### config.mk
export PLATFORM = asap7
export DESIGN_NAME = line_clear_sequencer
export DESIGN_NICKNAME = d
export VERILOG_FILES = /design/src/rtl/line_clear_sequencer.sv
export SDC_FILE = /design/constraint.sdc
export NUM_CORES = 1
export LEC_CHECK = 0
export ABC_AREA = 0
export BUFFER_PORTS_ARGS = -buffer_cell BUFx2_ASAP7_75t_R
export CAP_MARGIN = 30
export CORE_AREA = 1 1 28.2 28.4
export CORNER = BC
export DETAILED_ROUTE_END_ITERATION = 12
export DIE_AREA = 0 0 29.2 29.4
export HOLD_SLACK_MARGIN = 12.0
export PLACE_DENSITY = 0.74
export SETUP_SLACK_MARGIN = 5.0
export SLEW_MARGIN = 20
export SYNTH_ARGS = -nofsm -noshare
export SYNTH_HDL_FRONTEND = slang
export SYNTH_SLANG_ARGS = --single-unit
export TNS_END_PERCENT = 10
### constraint.sdc
# times in ps, capacitances in fF
create_clock -name clk -period 320 [get_ports clk]
set_input_delay 16 -clock clk [delete_from_list [all_inputs] [get_ports clk]]
set_output_delay 16 -clock clk [all_outputs]
set_load 5 [all_outputs]
### src/rtl/line_clear_sequencer.sv
// Feeds a freshly locked board through the external row eliminator, one pass per cycle,
// then commits board, rows cleared, score and line total. Optional per-row flash: `define CLEAR_ANIM_EN.
module line_clear_sequencer #(
   parameter int COLS        = 10,
   parameter int ROWS        = 20,
   parameter int SCORE_W     = 20,
   parameter int ANIM_CYCLES = 8
) (
   input  logic                   clk,
   input  logic                   rst_n,
   input  logic                   game_reset,
   input  logic                   lock_valid,
   output logic                   lock_ready,
   input  logic [ROWS*COLS-1:0]   lock_board,
   output logic [ROWS*COLS-1:0]   elim_static,
   input  logic                   elim_eliminated,
   input  logic [ROWS*COLS-1:0]   elim_new_static,
   output logic [ROWS*COLS-1:0]   board,
   output logic                   busy,
   output logic                   done,
   output logic [4:0]             rows_cleared,
   output logic [SCORE_W-1:0]     score,
   output logic [15:0]            total_lines,
   output logic                   error,
   output logic                   flash_active
);
   localparam int         N          = ROWS * COLS;
   localparam logic [4:0] PASS_LIMIT = 5'(ROWS);

   typedef enum logic [1:0] {
      S_IDLE = 2'd0,
      S_SCAN = 2'd1,
      S_DONE = 2'd2,
      S_ANIM = 2'd3
   } state_t;

   state_t               state_q, state_d;
   logic [N-1:0]         work_q, work_d;
   logic [N-1:0]         board_q, board_d;
   logic [4:0]           cnt_q, cnt_d;
   logic [4:0]           rows_q, rows_d;
   logic [SCORE_W-1:0]   score_q, score_d;
   logic [15:0]          lines_q, lines_d;
   logic                 err_q, err_d;
   logic                 done_q, done_d;
   logic                 commit;
   logic [10:0]          pts;
   logic [SCORE_W:0]     score_sum;
   logic [16:0]          lines_sum;

`ifdef CLEAR_ANIM_EN
   localparam int            AW        = (ANIM_CYCLES > 1) ? $clog2(ANIM_CYCLES) : 1;
   localparam logic [AW-1:0] ANIM_LAST = AW'(ANIM_CYCLES - 1);
   logic [AW-1:0]            anim_q, anim_d;
`else
   logic unused_anim_cfg;
   assign unused_anim_cfg = ANIM_CYCLES[0];
`endif

   always_comb begin
      case (cnt_q)
         5'd0:    pts = 11'd0;
         5'd1:    pts = 11'd40;
         5'd2:    pts = 11'd100;
         5'd3:    pts = 11'd300;
         default: pts = 11'd1200;
      endcase
   end

   assign score_sum = {1'b0, score_q} + (SCORE_W+1)'(pts);
   assign lines_sum = {1'b0, lines_q} + 17'(cnt_q);

   always_comb begin
      state_d = state_q;
      work_d  = work_q;
      board_d = board_q;
      cnt_d   = cnt_q;
      rows_d  = rows_q;
      score_d = score_q;
      lines_d = lines_q;
      err_d   = err_q;
      commit  = 1'b0;
`ifdef CLEAR_ANIM_EN
      anim_d  = anim_q;
`endif
      case (state_q)
         S_IDLE: begin
            if (lock_valid && !game_reset) begin
               work_d  = lock_board;
               cnt_d   = 5'd0;
               state_d = S_SCAN;
            end
         end
         S_SCAN: begin
            // cnt_q doubles as the pass counter: every earlier SCAN cycle of this lock eliminated a row
            if (elim_eliminated && cnt_q >= PASS_LIMIT) begin
               err_d  = 1'b1;
               commit = 1'b1;
            end else if (elim_eliminated) begin
               work_d = elim_new_static;
               cnt_d  = (cnt_q == 5'd31) ? cnt_q : cnt_q + 5'd1;
`ifdef CLEAR_ANIM_EN
               anim_d  = '0;
               state_d = S_ANIM;
`endif
            end else begin
               commit = 1'b1;
            end
         end
`ifdef CLEAR_ANIM_EN
         S_ANIM: begin
            if (anim_q == ANIM_LAST) state_d = S_SCAN;
            else                     anim_d  = anim_q + 1'b1;
         end
`endif
         S_DONE:  state_d = S_IDLE;
         default: state_d = S_IDLE;
      endcase

      if (commit) begin
         board_d = work_q;
         rows_d  = cnt_q;
         score_d = score_sum[SCORE_W] ? '1 : score_sum[SCORE_W-1:0];
         lines_d = lines_sum[16] ? 16'hFFFF : lines_sum[15:0];
         state_d = S_DONE;
      end
      done_d = commit;

      if (game_reset) begin
         state_d = S_IDLE;
         work_d  = '0;
         board_d = '0;
         cnt_d   = 5'd0;
         rows_d  = 5'd0;
         score_d = '0;
         lines_d = 16'd0;
         err_d   = 1'b0;
         done_d  = 1'b0;
      end
   end

   always_ff @(posedge clk or negedge rst_n) begin
      if (!rst_n) begin
         state_q <= S_IDLE;
         work_q  <= '0;
         board_q <= '0;
         cnt_q   <= 5'd0;
         rows_q  <= 5'd0;
         score_q <= '0;
         lines_q <= 16'd0;
         err_q   <= 1'b0;
         done_q  <= 1'b0;
`ifdef CLEAR_ANIM_EN
         anim_q  <= '0;
`endif
      end else begin
         state_q <= state_d;
         work_q  <= work_d;
         board_q <= board_d;
         cnt_q   <= cnt_d;
         rows_q  <= rows_d;
         score_q <= score_d;
         lines_q <= lines_d;
         err_q   <= err_d;
         done_q  <= done_d;
`ifdef CLEAR_ANIM_EN
         anim_q  <= anim_d;
`endif
      end
   end

   assign lock_ready   = (state_q == S_IDLE) && !game_reset;
   assign elim_static  = work_q;
   assign board        = board_q;
   assign busy         = (state_q != S_IDLE);
   assign done         = done_q;
   assign rows_cleared = rows_q;
   assign score        = score_q;
   assign total_lines  = lines_q;
   assign error        = err_q;
`ifdef CLEAR_ANIM_EN
   assign flash_active = (state_q == S_ANIM);
`else
   assign flash_active = 1'b0;
`endif

endmodule
==> results of run 1 <==
[repair_timing]
item	4_1_cts	5_1_grt
gates resized for setup	0	8
setup endpoints to repair	0	52
hold buffers	726	718
endpoints found under the hold margin	678	209
[layer usage]
metal	GRT usage [%]	up-vias	share of wire, %
M6	0	6	0.13
M4	8.23	924	22
M3	28.5	5906	46
M1	-	12102	-
M7	0	-	0.091
M2	32.5	18496	24
M5	4.57	20	6.8
[Yosys cell counts]
cell,count,share of area (%)
XNOR2x2,17,0.85
BUFx6f,1,0.045
OR2x6,1,0.054
DFFASRHQNx1,449,53
TIELOx1,1,0.014
FAx1,4,0.25
AND3x4,1,0.063
AOI221x1,2,0.13
AO31x2,3,0.22
OA22x2,2,0.090
NAND2x1,221,6.0
AO22x1,1,0.041
MAJx2,3,0.12
AO221x1,203,9.2
AOI211x1,1,0.054
AND3x1,15,0.41
AO211x2,3,0.22
OA211x2,213,7.7
OR3x1,15,0.41
NOR2x1,7,0.19
AOI22x1,1,0.045
OA31x2,2,0.14
TIEHIx1,1,0.014
AOI21x1,6,0.22
BUFx2,175,4.0
BUFx3,8,0.22
INVx1,457,6.2
AND2x2,15,0.41
INVx2,1,0.018
NOR2x2,1,0.045
OR4x1,16,0.51
AO21x1,41,1.1
OAI21x1,15,0.54
XOR2x2,3,0.15
AO32x1,6,0.22
OR2x2,12,0.33
OR5x1,4,0.14
AND4x1,6,0.19
OA21x2,211,6.7
[report_power, final]
part / internal (mW) / switching [mW] / total, mW
clock: 0.782 / 0.804 / 1.59
sequential: 1.90 / 0.187 / 2.08
combinational: 1.41 / 1.65 / 3.06
total: 4.09 / 2.64 / 6.73
[worst max-delay path, cell delays in order, from the launching register on]
cell and delay, ps:
DFFASRHQNx1 45, BUFx3 29, AO21x1 22, AND3x1 14, AO21x1 19, AOI21x1 24
BUFx6f 25, BUFx12f 26, AO221x1 23, BUFx2 16, OA21x2 16, BUFx2 13
[registers in the layout (all words and copies together), names as in the netlist]
| signal | cells |
|---|---|
| elim_static | 200 |
| done | 1 |
| error | 1 |
| cnt_q | 5 |
| total_lines | 16 |
| score | 19 |
| state_q | 2 |
| board | 200 |
| rows_cleared | 5 |
[worst max path at each step]
stage,cells after the start,startpoint,slack [ps],to
CTS,7,state_q[0],15,elim_static[89]
finish,11,cnt_q[3],0.1,elim_static[26]
floorplan,15,cnt_q[3],-20,score[15]
global placement,11,cnt_q[3],19,score[15]
detailed placement,11,cnt_q[3],18,score[15]
global route,11,cnt_q[4],-2,elim_static[26]
[placed cells by master (no fill, tap or decap), types with 3 or more instances in the layout]
cell | Yosys | final
BUFx16f | 0 | 25
OR2x2 | 12 | 12
INVx1 | 457 | 456
XNOR2x2 | 17 | 17
BUFx6f | 1 | 30
OA21x2 | 211 | 211
OAI21x1 | 15 | 15
OR4x1 | 16 | 16
AO221x1 | 203 | 203
AO211x2 | 3 | 3
NOR2x1 | 7 | 7
OR5x1 | 4 | 4
NAND2x1 | 221 | 221
AND4x1 | 6 | 6
AO21x1 | 41 | 39
BUFx8 | 0 | 6
OA211x2 | 213 | 213
CKINVDCx5p33 | 0 | 3
OR3x1 | 15 | 15
AO32x1 | 6 | 6
INVx4 | 0 | 5
INVx3 | 0 | 4
AND3x1 | 15 | 14
TIEHIx1 | 1 | 449
FAx1 | 4 | 4
AO31x2 | 3 | 3
DFFASRHQNx1 | 449 | 449
INVx5 | 0 | 3
AND2x2 | 15 | 15
XOR2x2 | 3 | 3
BUFx3 | 8 | 35
BUFx2 | 175 | 2294
MAJx2 | 3 | 3
AOI21x1 | 6 | 6
[area by class of cell]
cell class | count | area (µm²) | share of cell area, %
sequential | 449 | 170 | 32.6
tap | 253 | 7.38 | 1.41
clock buffer | 31 | 8.54 | 1.63
timing repair buffer | 2364 | 177 | 33.8
tie | 450 | 19.7 | 3.76
inverter | 458 | 20.1 | 3.85
multi-input combinational | 1051 | 118 | 22.7
clock inverter | 13 | 1.84 | 0.351
[cells by family after synthesis]
kind of cell / Yosys count / share of synthesized area, %
simple gates: 314 / 8.74
flops: 449 / 52.8
xor+xnor: 20 / 0.995
compound gates: 710 / 26.6
other cells: 2 / 0.0271
fa+ha+maj: 7 / 0.376
buf+inv: 642 / 10.4
[through the flow]
step           setup TNS [ps]  cells  power, mW
3_3_place_gp                0   3578       4.32
2_1_floorplan            -174   2592       3.65
5_1_grt                 -2.49   5069       6.83
3_5_place_dp                0   3578       4.33
6_report                    0   5069       6.73
4_1_cts                     0   4348       6.27
==> flow_summary.json, run 1 <==
{
  "vias": 37454,
  "reg2reg_to": "elim_static[26]",
  "die_h_um": 29.4,
  "drc": 0,
  "cts.sinks": 449,
  "timing.final.crit_share_pct": 100,
  "htreeDepth": 1,
  "r2r_cells": 11,
  "floorplan.initialDensity_pct": 43.5,
  "min_from": "elim_new_static[155]",
  "dieArea_um2": 858,
  "hold_depth": 7,
  "dp_slack_ps": 18.2,
  "viasPerCell": 7.39,
  "ys.warnings.count": 1,
  "status": "finished clean",
  "rsz0062_at_grt": "true",
  "cp_max_fo": 36,
  "rr_startpoint": "cnt_q[3]",
  "grt_first_pass_wirelength_um": 16200,
  "drt-m2-wl_um": 3440,
  "maxSlewHeadroom_pct": 26.4,
  "grt_max_degree": 118,
  "drt_first_pass_iters": 5,
  "overflow": 0,
  "dp_hpwl_um": 7610,
  "cp-start-kind": "register",
  "num_rows": 101,
  "path_class": "reg -> reg",
  "drt-initial-drc-count": 1405,
  "drv_slew": 0,
  "numCtsBuffers": 24,
  "fillers": 2459,
  "cts_setup_buffers": 0,
  "cts_root_buf": "BUFx8",
  "io-pin-count": 851,
  "clock_skew_ps": 12.3,
  "m3WireLength_um": 6660,
  "hold_viol_final": 0,
  "grt_pass1_vias": 27738,
  "final_area_um2": 523,
  "drive_above_1_share_pct": 60.2,
  "wl_m4_um": 3220,
  "p_leak_nw": 253,
  "min_to": "elim_static[155]",
  "fin_nets": 5207,
  "setup_viol": 0,
  "cts_tree": "built",
  "syn2layout_area_growth_pct": 62.2,
  "final_util_pct": 70.6,
  "powerDensity_nw_per_um2": 12900,
  "wl_per_cell_um": 2.83,
  "avgSynthCellArea_um2": 0.150,
  "max_freq_mhz": 3130,
  "ys_ff_latch": 449,
  "grtUsageTotal_pct": 14.9,
  "tightest_slew_ps": 235,
  "yosysSeqAreaShare_pct": 52.8,
  "ant_nets": 0,
  "wirelength_um": 14300,
  "die_x_um": 29.2,
  "n_antenna_cell": 0,
  "cp.required_ps": 379,
  "synth_cells": 2144,
  "fin_ws_ps": 0.103,
  "clk_latency_ps": 80,
  "period_minus_slack_ps": 320,
  "clk_pin_slew_ps": 14,
  "reg2reg_slack_ps": 0.1,
  "peakVddDrop_mv": 11.2,
  "yosysUniqueCellTypes": 39,
  "place_area_um2": 406,
  "endpoint_kind": "register",
  "drv_cap": 0,
  "hold_class": "in -> reg",
  "netlist_area_um2": 322,
  "core_area_um2": 741,
  "holdWs_ps": 13.1,
  "portBuffers": 849,
  "cp.arrival_ps": 378,
  "clock_path_buffers": 3,
  "globalplace.congestion": 0.600
}
(Power assumes the default switching activity.)
==> run 2, diff against run 1 <==
--- a/config.mk
+++ b/config.mk
@@ -12,9 +12,9 @@
 export CORNER = BC
 export DETAILED_ROUTE_END_ITERATION = 12
 export DIE_AREA = 0 0 29.2 29.4
+export GPL_ROUTABILITY_DRIVEN = 0
 export HOLD_SLACK_MARGIN = 12.0
 export PLACE_DENSITY = 0.74
-export SETUP_SLACK_MARGIN = 5.0
 export SLEW_MARGIN = 20
 export SYNTH_ARGS = -nofsm -noshare
 export SYNTH_HDL_FRONTEND = slang
==> run 2 against run 1 <==
Effect of this change:
- clock skew increased by 4.6 ps
- final area decreased by 0.59%
- highest routed layer unchanged
- critical endpoint is now elim_static[113]
- via count decreased by 0.98%
- setup slack got worse by 2.0 ps
- combinational power about the same
- core utilization decreased by 0.42 points
- flip-flop and latch count unchanged
- non-clock buffer count decreased by 41
- sequential share of layout area increased by 0.19 points
- the run now ends with setup timing unresolved
- routed wire length decreased by 1.9%
- critical path type unchanged
==> flow_summary.json, run 2 (synthesis results as in run 1) <==
{
  "tightest_slew_ps": 289,
  "htreeDepth": 1,
  "reg2reg_slack_ps": -2,
  "final_util_pct": 70.2,
  "slowest_stage": "DFFASRHQNx1",
  "crit_top_cell": "BUFx2",
  "drt_first_pass_iters": 5,
  "max_freq_mhz": 3110,
  "status": "complete, but fails checks",
  "endpoint_kind": "register",
  "n_antenna_cell": 0,
  "final_common_cell": "BUFx2",
  "reg2reg_to": "elim_static[113]",
  "hold_class": "in -> reg",
  "rr_startpoint": "cnt_q[2]",
  "peakVddDrop_mv": 11.8,
  "min_to": "elim_static[84]",
  "floorplan.initialDensity_pct": 43.5,
  "grt_pass1_vias": 27750,
  "fin_ws_ps": -1.87,
  "drive_above_1_share_pct": 59.9,
  "timing.final.crit_share_pct": 101,
  "drv_cap": 0,
  "dieArea_um2": 858,
  "p_leak_nw": 251,
  "cts.sinks": 449,
  "fillers": 2410,
  "clock_path_buffers": 3,
  "cp.required_ps": 378,
  "grt_first_pass_wirelength_um": 16200,
  "io-pin-count": 851,
  "clk_pin_slew_ps": 15,
  "min_from": "elim_new_static[84]",
  "drc": 0,
  "drt-initial-drc-count": 1495,
  "wirelength_um": 14100,
  "path_class": "reg -> reg",
  "mostFrequentLayoutCells": "BUFx2, INVx1, DFFASRHQNx1, TIEHIx1, NAND2x1",
  "ant_nets": 0,
  "clk_latency_ps": 84,
  "rsz0062_at_grt": "true",
  "core_area_um2": 741,
  "dp_hpwl_um": 7610,
  "hold_depth": 7,
  "holdWs_ps": 14.8,
  "final_area_um2": 520,
  "dp_slack_ps": 18.2,
  "maxSlewHeadroom_pct": 9.65,
  "clock_skew_ps": 16.9,
  "cp.arrival_ps": 380,
  "setup_viol": 7,
  "drv_slew": 0,
  "viasPerCell": 7.38,
  "wl_per_cell_um": 2.80,
  "die_h_um": 29.4,
  "numCtsBuffers": 24,
  "period_minus_slack_ps": 322,
  "cp_max_fo": 36,
  "critPathMaxStageDelay_ps": 45,
  "crit_chain": "BUFx3, AO21x1, AND3x1, AO21x1, AOI21x1, BUFx6f, BUFx3, AO221x1, BUFx2, BUFx2, OA21x2, BUFx2",
  "num_rows": 101,
  "fin_nets": 5166,
  "grt_max_degree": 118,
  "die_x_um": 29.2,
  "hold_viol_final": 0,
  "cp-start-kind": "register",
  "portBuffers": 849,
  "r2r_cells": 12,
  "cts_root_buf": "BUFx8",
  "grtUsageTotal_pct": 14.9,
  "vias": 37086,
  "cts_tree": "built",
  "powerDensity_nw_per_um2": 13000,
  "place_area_um2": 406,
  "violations": "setup timing",
  "overflow": 0,
  "syn2layout_area_growth_pct": 61.3
}
==> run 2: cell types whose count changed in the layout (fill, tap and decap cells not counted), sizes merged <==
cell / previous run / this run
BUF: 2395 / 2354
==> run 2: what timing repair did <==
action,CTS,global route
setup endpoints to repair,0,59
hold buffers,727,675
resized for setup,0,7
setup buffers,0,1
endpoints found under the hold margin,678,261
==> run 2: worst max-delay path: cells and delay by family (launching register included) <==
kind / cells / cell delay [ps]
AOI/OAI and AO/OA: 5 / 98
buffers and inverters: 6 / 122
DFF: 1 / 45
and+or+nand+nor: 1 / 14
==> run 2: worst max-delay path by stage <==
stage,end,slack (ps),cells past startpoint,from
2_1_floorplan,score[15],-20,15,cnt_q[3]
3_3_place_gp,score[15],19,11,cnt_q[3]
3_5_place_dp,score[15],18,11,cnt_q[3]
4_1_cts,elim_static[51],14,7,state_q[0]
5_1_grt,elim_static[39],-3,11,cnt_q[4]
6_report,elim_static[113],-2,12,cnt_q[2]
==> run 2: routing by layer <==
metal  track usage (%)  wire (µm)  share of wire, %  up-vias
M7                   0          4             0.028        -
M6                   0          9             0.064        2
M5                4.69        852               6.1       19
M4                8.33       3060                22      848
M3                28.3       6710                48     5755
M2                32.4       3440                24    18442
M1                   -          -                 -    12020
==> run 2: cell type report <==
cell class / count / area (µm²) / area share [%]
Timing Repair Buffer: 2323 / 174 / 33.4
Sequential cell: 449 / 170 / 32.7
Multi-Input combinational cell: 1051 / 118 / 22.8
Inverter: 458 / 20.1 / 3.87
Tie cell: 450 / 19.7 / 3.79
Clock buffer: 31 / 8.54 / 1.64
Tap cell: 253 / 7.38 / 1.42
Clock inverter: 13 / 1.84 / 0.353
==> run 2: where the power goes <==
part	internal (mW)	switching, mW
Combinational	1.42	1.65
Clock	0.782	0.802
Sequential	1.90	0.185
==> run 2: through the flow <==
stage / cells / total power [mW] / setup TNS [ps]
4_1_cts: 4349 / 6.29 / 0
3_3_place_gp: 3578 / 4.32 / 0
6_report: 5028 / 6.74 / -5.71
5_1_grt: 5028 / 6.84 / -4.95
2_1_floorplan: 2592 / 3.65 / -174
3_5_place_dp: 3578 / 4.33 / 0
==> run 3, diff against run 2 <==
--- a/config.mk
+++ b/config.mk
@@ -15,6 +15,7 @@
 export GPL_ROUTABILITY_DRIVEN = 0
 export HOLD_SLACK_MARGIN = 12.0
 export PLACE_DENSITY = 0.74
+export RECOVER_POWER = 25
 export SLEW_MARGIN = 20
 export SYNTH_ARGS = -nofsm -noshare
 export SYNTH_HDL_FRONTEND = slang
==> run 3 against run 2 <==
Effect of this change:
- the flow still finishes with violations (setup timing)
- core utilization fell by 0.12 points
- clock-buffer cell count is the same
- clock power about the same
- total power about the same
- largest power group unchanged
- critical path depth unchanged
- flip-flop and latch count is the same
- global-route usage unchanged
- via count is 0.28% higher
- highest routed layer unchanged
- final area is 0.17% lower
- sequential power hardly changed
- die area is the same
==> flow_summary.json, run 3 (synthesis results as in run 1) <==
{
  "m2_usage_pct": 32.4,
  "floorplan.initialDensity_pct": 43.5,
  "drt_first_pass_iters": 7,
  "timing.final.crit_share_pct": 102,
  "wl_per_cell_um": 2.80,
  "hold_class": "in -> async",
  "m3_usage_pct": 28.3,
  "clock_skew_ps": 14.7,
  "rsz0062_at_grt": "true",
  "grt_first_pass_wirelength_um": 16200,
  "core_area_um2": 741,
  "fin_nets": 5166,
  "dp_hpwl_um": 7610,
  "mostFrequentLayoutCells": "BUFx2, INVx1, DFFASRHQNx1, TIEHIx1, NAND2x1",
  "grt_busiest_layer": "M2",
  "hold_viol_final": 0,
  "drc": 0,
  "die_x_um": 29.2,
  "grtUsageTotal_pct": 14.9,
  "cts.sinks": 449,
  "drt-initial-drc-count": 1476,
  "grt_pass1_vias": 27750,
  "syn2layout_area_growth_pct": 61.0,
  "reg2reg_to": "elim_static[113]",
  "intPower_mw": 4.10,
  "drv_cap": 0,
  "cts_tree": "built",
  "dp.cells": 3578,
  "r2r_cells": 12,
  "path_class": "reg -> reg",
  "viasPerCell": 7.40,
  "p_seq_share_pct": 30.9,
  "violations": "setup timing",
  "clk_latency_ps": 81,
  "comb_power_share_pct": 45.5,
  "numCtsBuffers": 24,
  "power_switching_mw": 2.63,
  "final_common_cell": "BUFx2",
  "cp.required_ps": 378,
  "pwr-share-clk_pct": 23.5,
  "grt_max_degree": 118,
  "vias": 37189,
  "p_leak_nw": 250,
  "max_freq_mhz": 3070,
  "peakVddDrop_mv": 11.8,
  "cp.arrival_ps": 383,
  "final_cells": 5028,
  "use_m4_pct": 8.33,
  "wirelength_um": 14100,
  "cts_root_buf": "BUFx8",
  "setup_viol": 28,
  "rr_startpoint": "cnt_q[2]",
  "n_antenna_cell": 0,
  "fin_ws_ps": -5.32,
  "htreeDepth": 1,
  "ant_nets": 0,
  "clk_pin_slew_ps": 14,
  "powerDensity_nw_per_um2": 13000,
  "switching_share_pct": 39.1,
  "clock_path_buffers": 3,
  "period_minus_slack_ps": 325,
  "cp_max_fo": 36,
  "endpoint_kind": "register",
  "dieArea_um2": 858,
  "status": "complete, but fails checks",
  "die_h_um": 29.4,
  "final_util_pct": 70.0,
  "drv_slew": 0,
  "reg2reg_slack_ps": -5,
  "num_rows": 101,
  "cp-start-kind": "register",
  "maxSlewHeadroom_pct": 20.1,
  "portBuffers": 849,
  "overflow": 0,
  "holdWs_ps": 11.9,
  "io-pin-count": 851,
  "tightest_slew_ps": 256,
  "drive_above_1_share_pct": 59.9
}
==> run 3: cell types whose count changed in the layout (fill, tap and decap cells not counted) <==
cell     before   now
BUFx2      2252  2263
BUFx3        34    28
BUFx16f      25    23
BUFx8         6     5
BUFx6f       31    28
BUFx4         0     1
==> run 3: repair_timing <==
| item | 4_1_cts | 5_1_grt |
|---|---|---|
| endpoints found under the setup margin | 0 | 59 |
| setup buffers | 0 | 1 |
| gates resized for setup | 0 | 7 |
| hold buffers | 727 | 675 |
| hold endpoints to repair | 678 | 261 |
==> run 3: power by group through the flow <==
stage               combinational (mW)  clock [mW]  sequential (mW)
floorplan                         1.58           0             2.07
global placement                  2.23           0             2.09
detailed placement                2.23           0             2.10
CTS                               2.65        1.58             2.06
global route                      3.12        1.63             2.09
finish                            3.06        1.59             2.08
==> run 3: how the worst max path moves through the flow <==
stage	startpoint	end	slack [ps]	cells past startpoint
after floorplan	cnt_q[3]	score[15]	-20	15
after global placement	cnt_q[3]	score[15]	19	11
after detailed placement	cnt_q[3]	score[15]	18	11
after CTS	state_q[0]	elim_static[51]	14	7
after global routing	cnt_q[4]	elim_static[39]	-3	11
final	cnt_q[2]	elim_static[113]	-5	12
==> run 3: critical path, stage by stage (launching register included) <==
cell and delay [ps]:
DFFASRHQNx1 45, BUFx3 27, AO21x1 23, AND3x1 14
AO21x1 19, AOI21x1 22, BUFx6f 23, BUFx3 34
AO221x1 20, BUFx2 13, BUFx2 13, OA21x2 16
BUFx2 13
==> run 3: metrics by stage <==
stage	total power, mW	setup TNS, ps	worst slack, ps	cell area (µm²)
4_1_cts	6.29	0	14.2	469
2_1_floorplan	3.65	-174	-19.8	342
3_3_place_gp	4.32	0	18.7	406
6_report	6.73	-75.4	-5.32	519
5_1_grt	6.84	-4.95	-2.92	519
3_5_place_dp	4.33	0	18.2	406
==> run 3: cell type report <==
cell class | count | area (µm²)
Fill cell | 2418 | 222
Timing Repair Buffer | 2323 | 173
Sequential cell | 449 | 170
Multi-Input combinational cell | 1051 | 118
Inverter | 458 | 20.1
Tie cell | 450 | 19.7
Clock buffer | 31 | 8.54
Tap cell | 253 | 7.38
Clock inverter | 13 | 1.84
==> run 3: layer usage <==
layer / vias to the layer above / wire length [µm]
M4: 845 / 3060
M7: - / 4
M6: 2 / 15
M5: 18 / 849
M1: 12020 / -
M2: 18606 / 3420
M3: 5698 / 6720
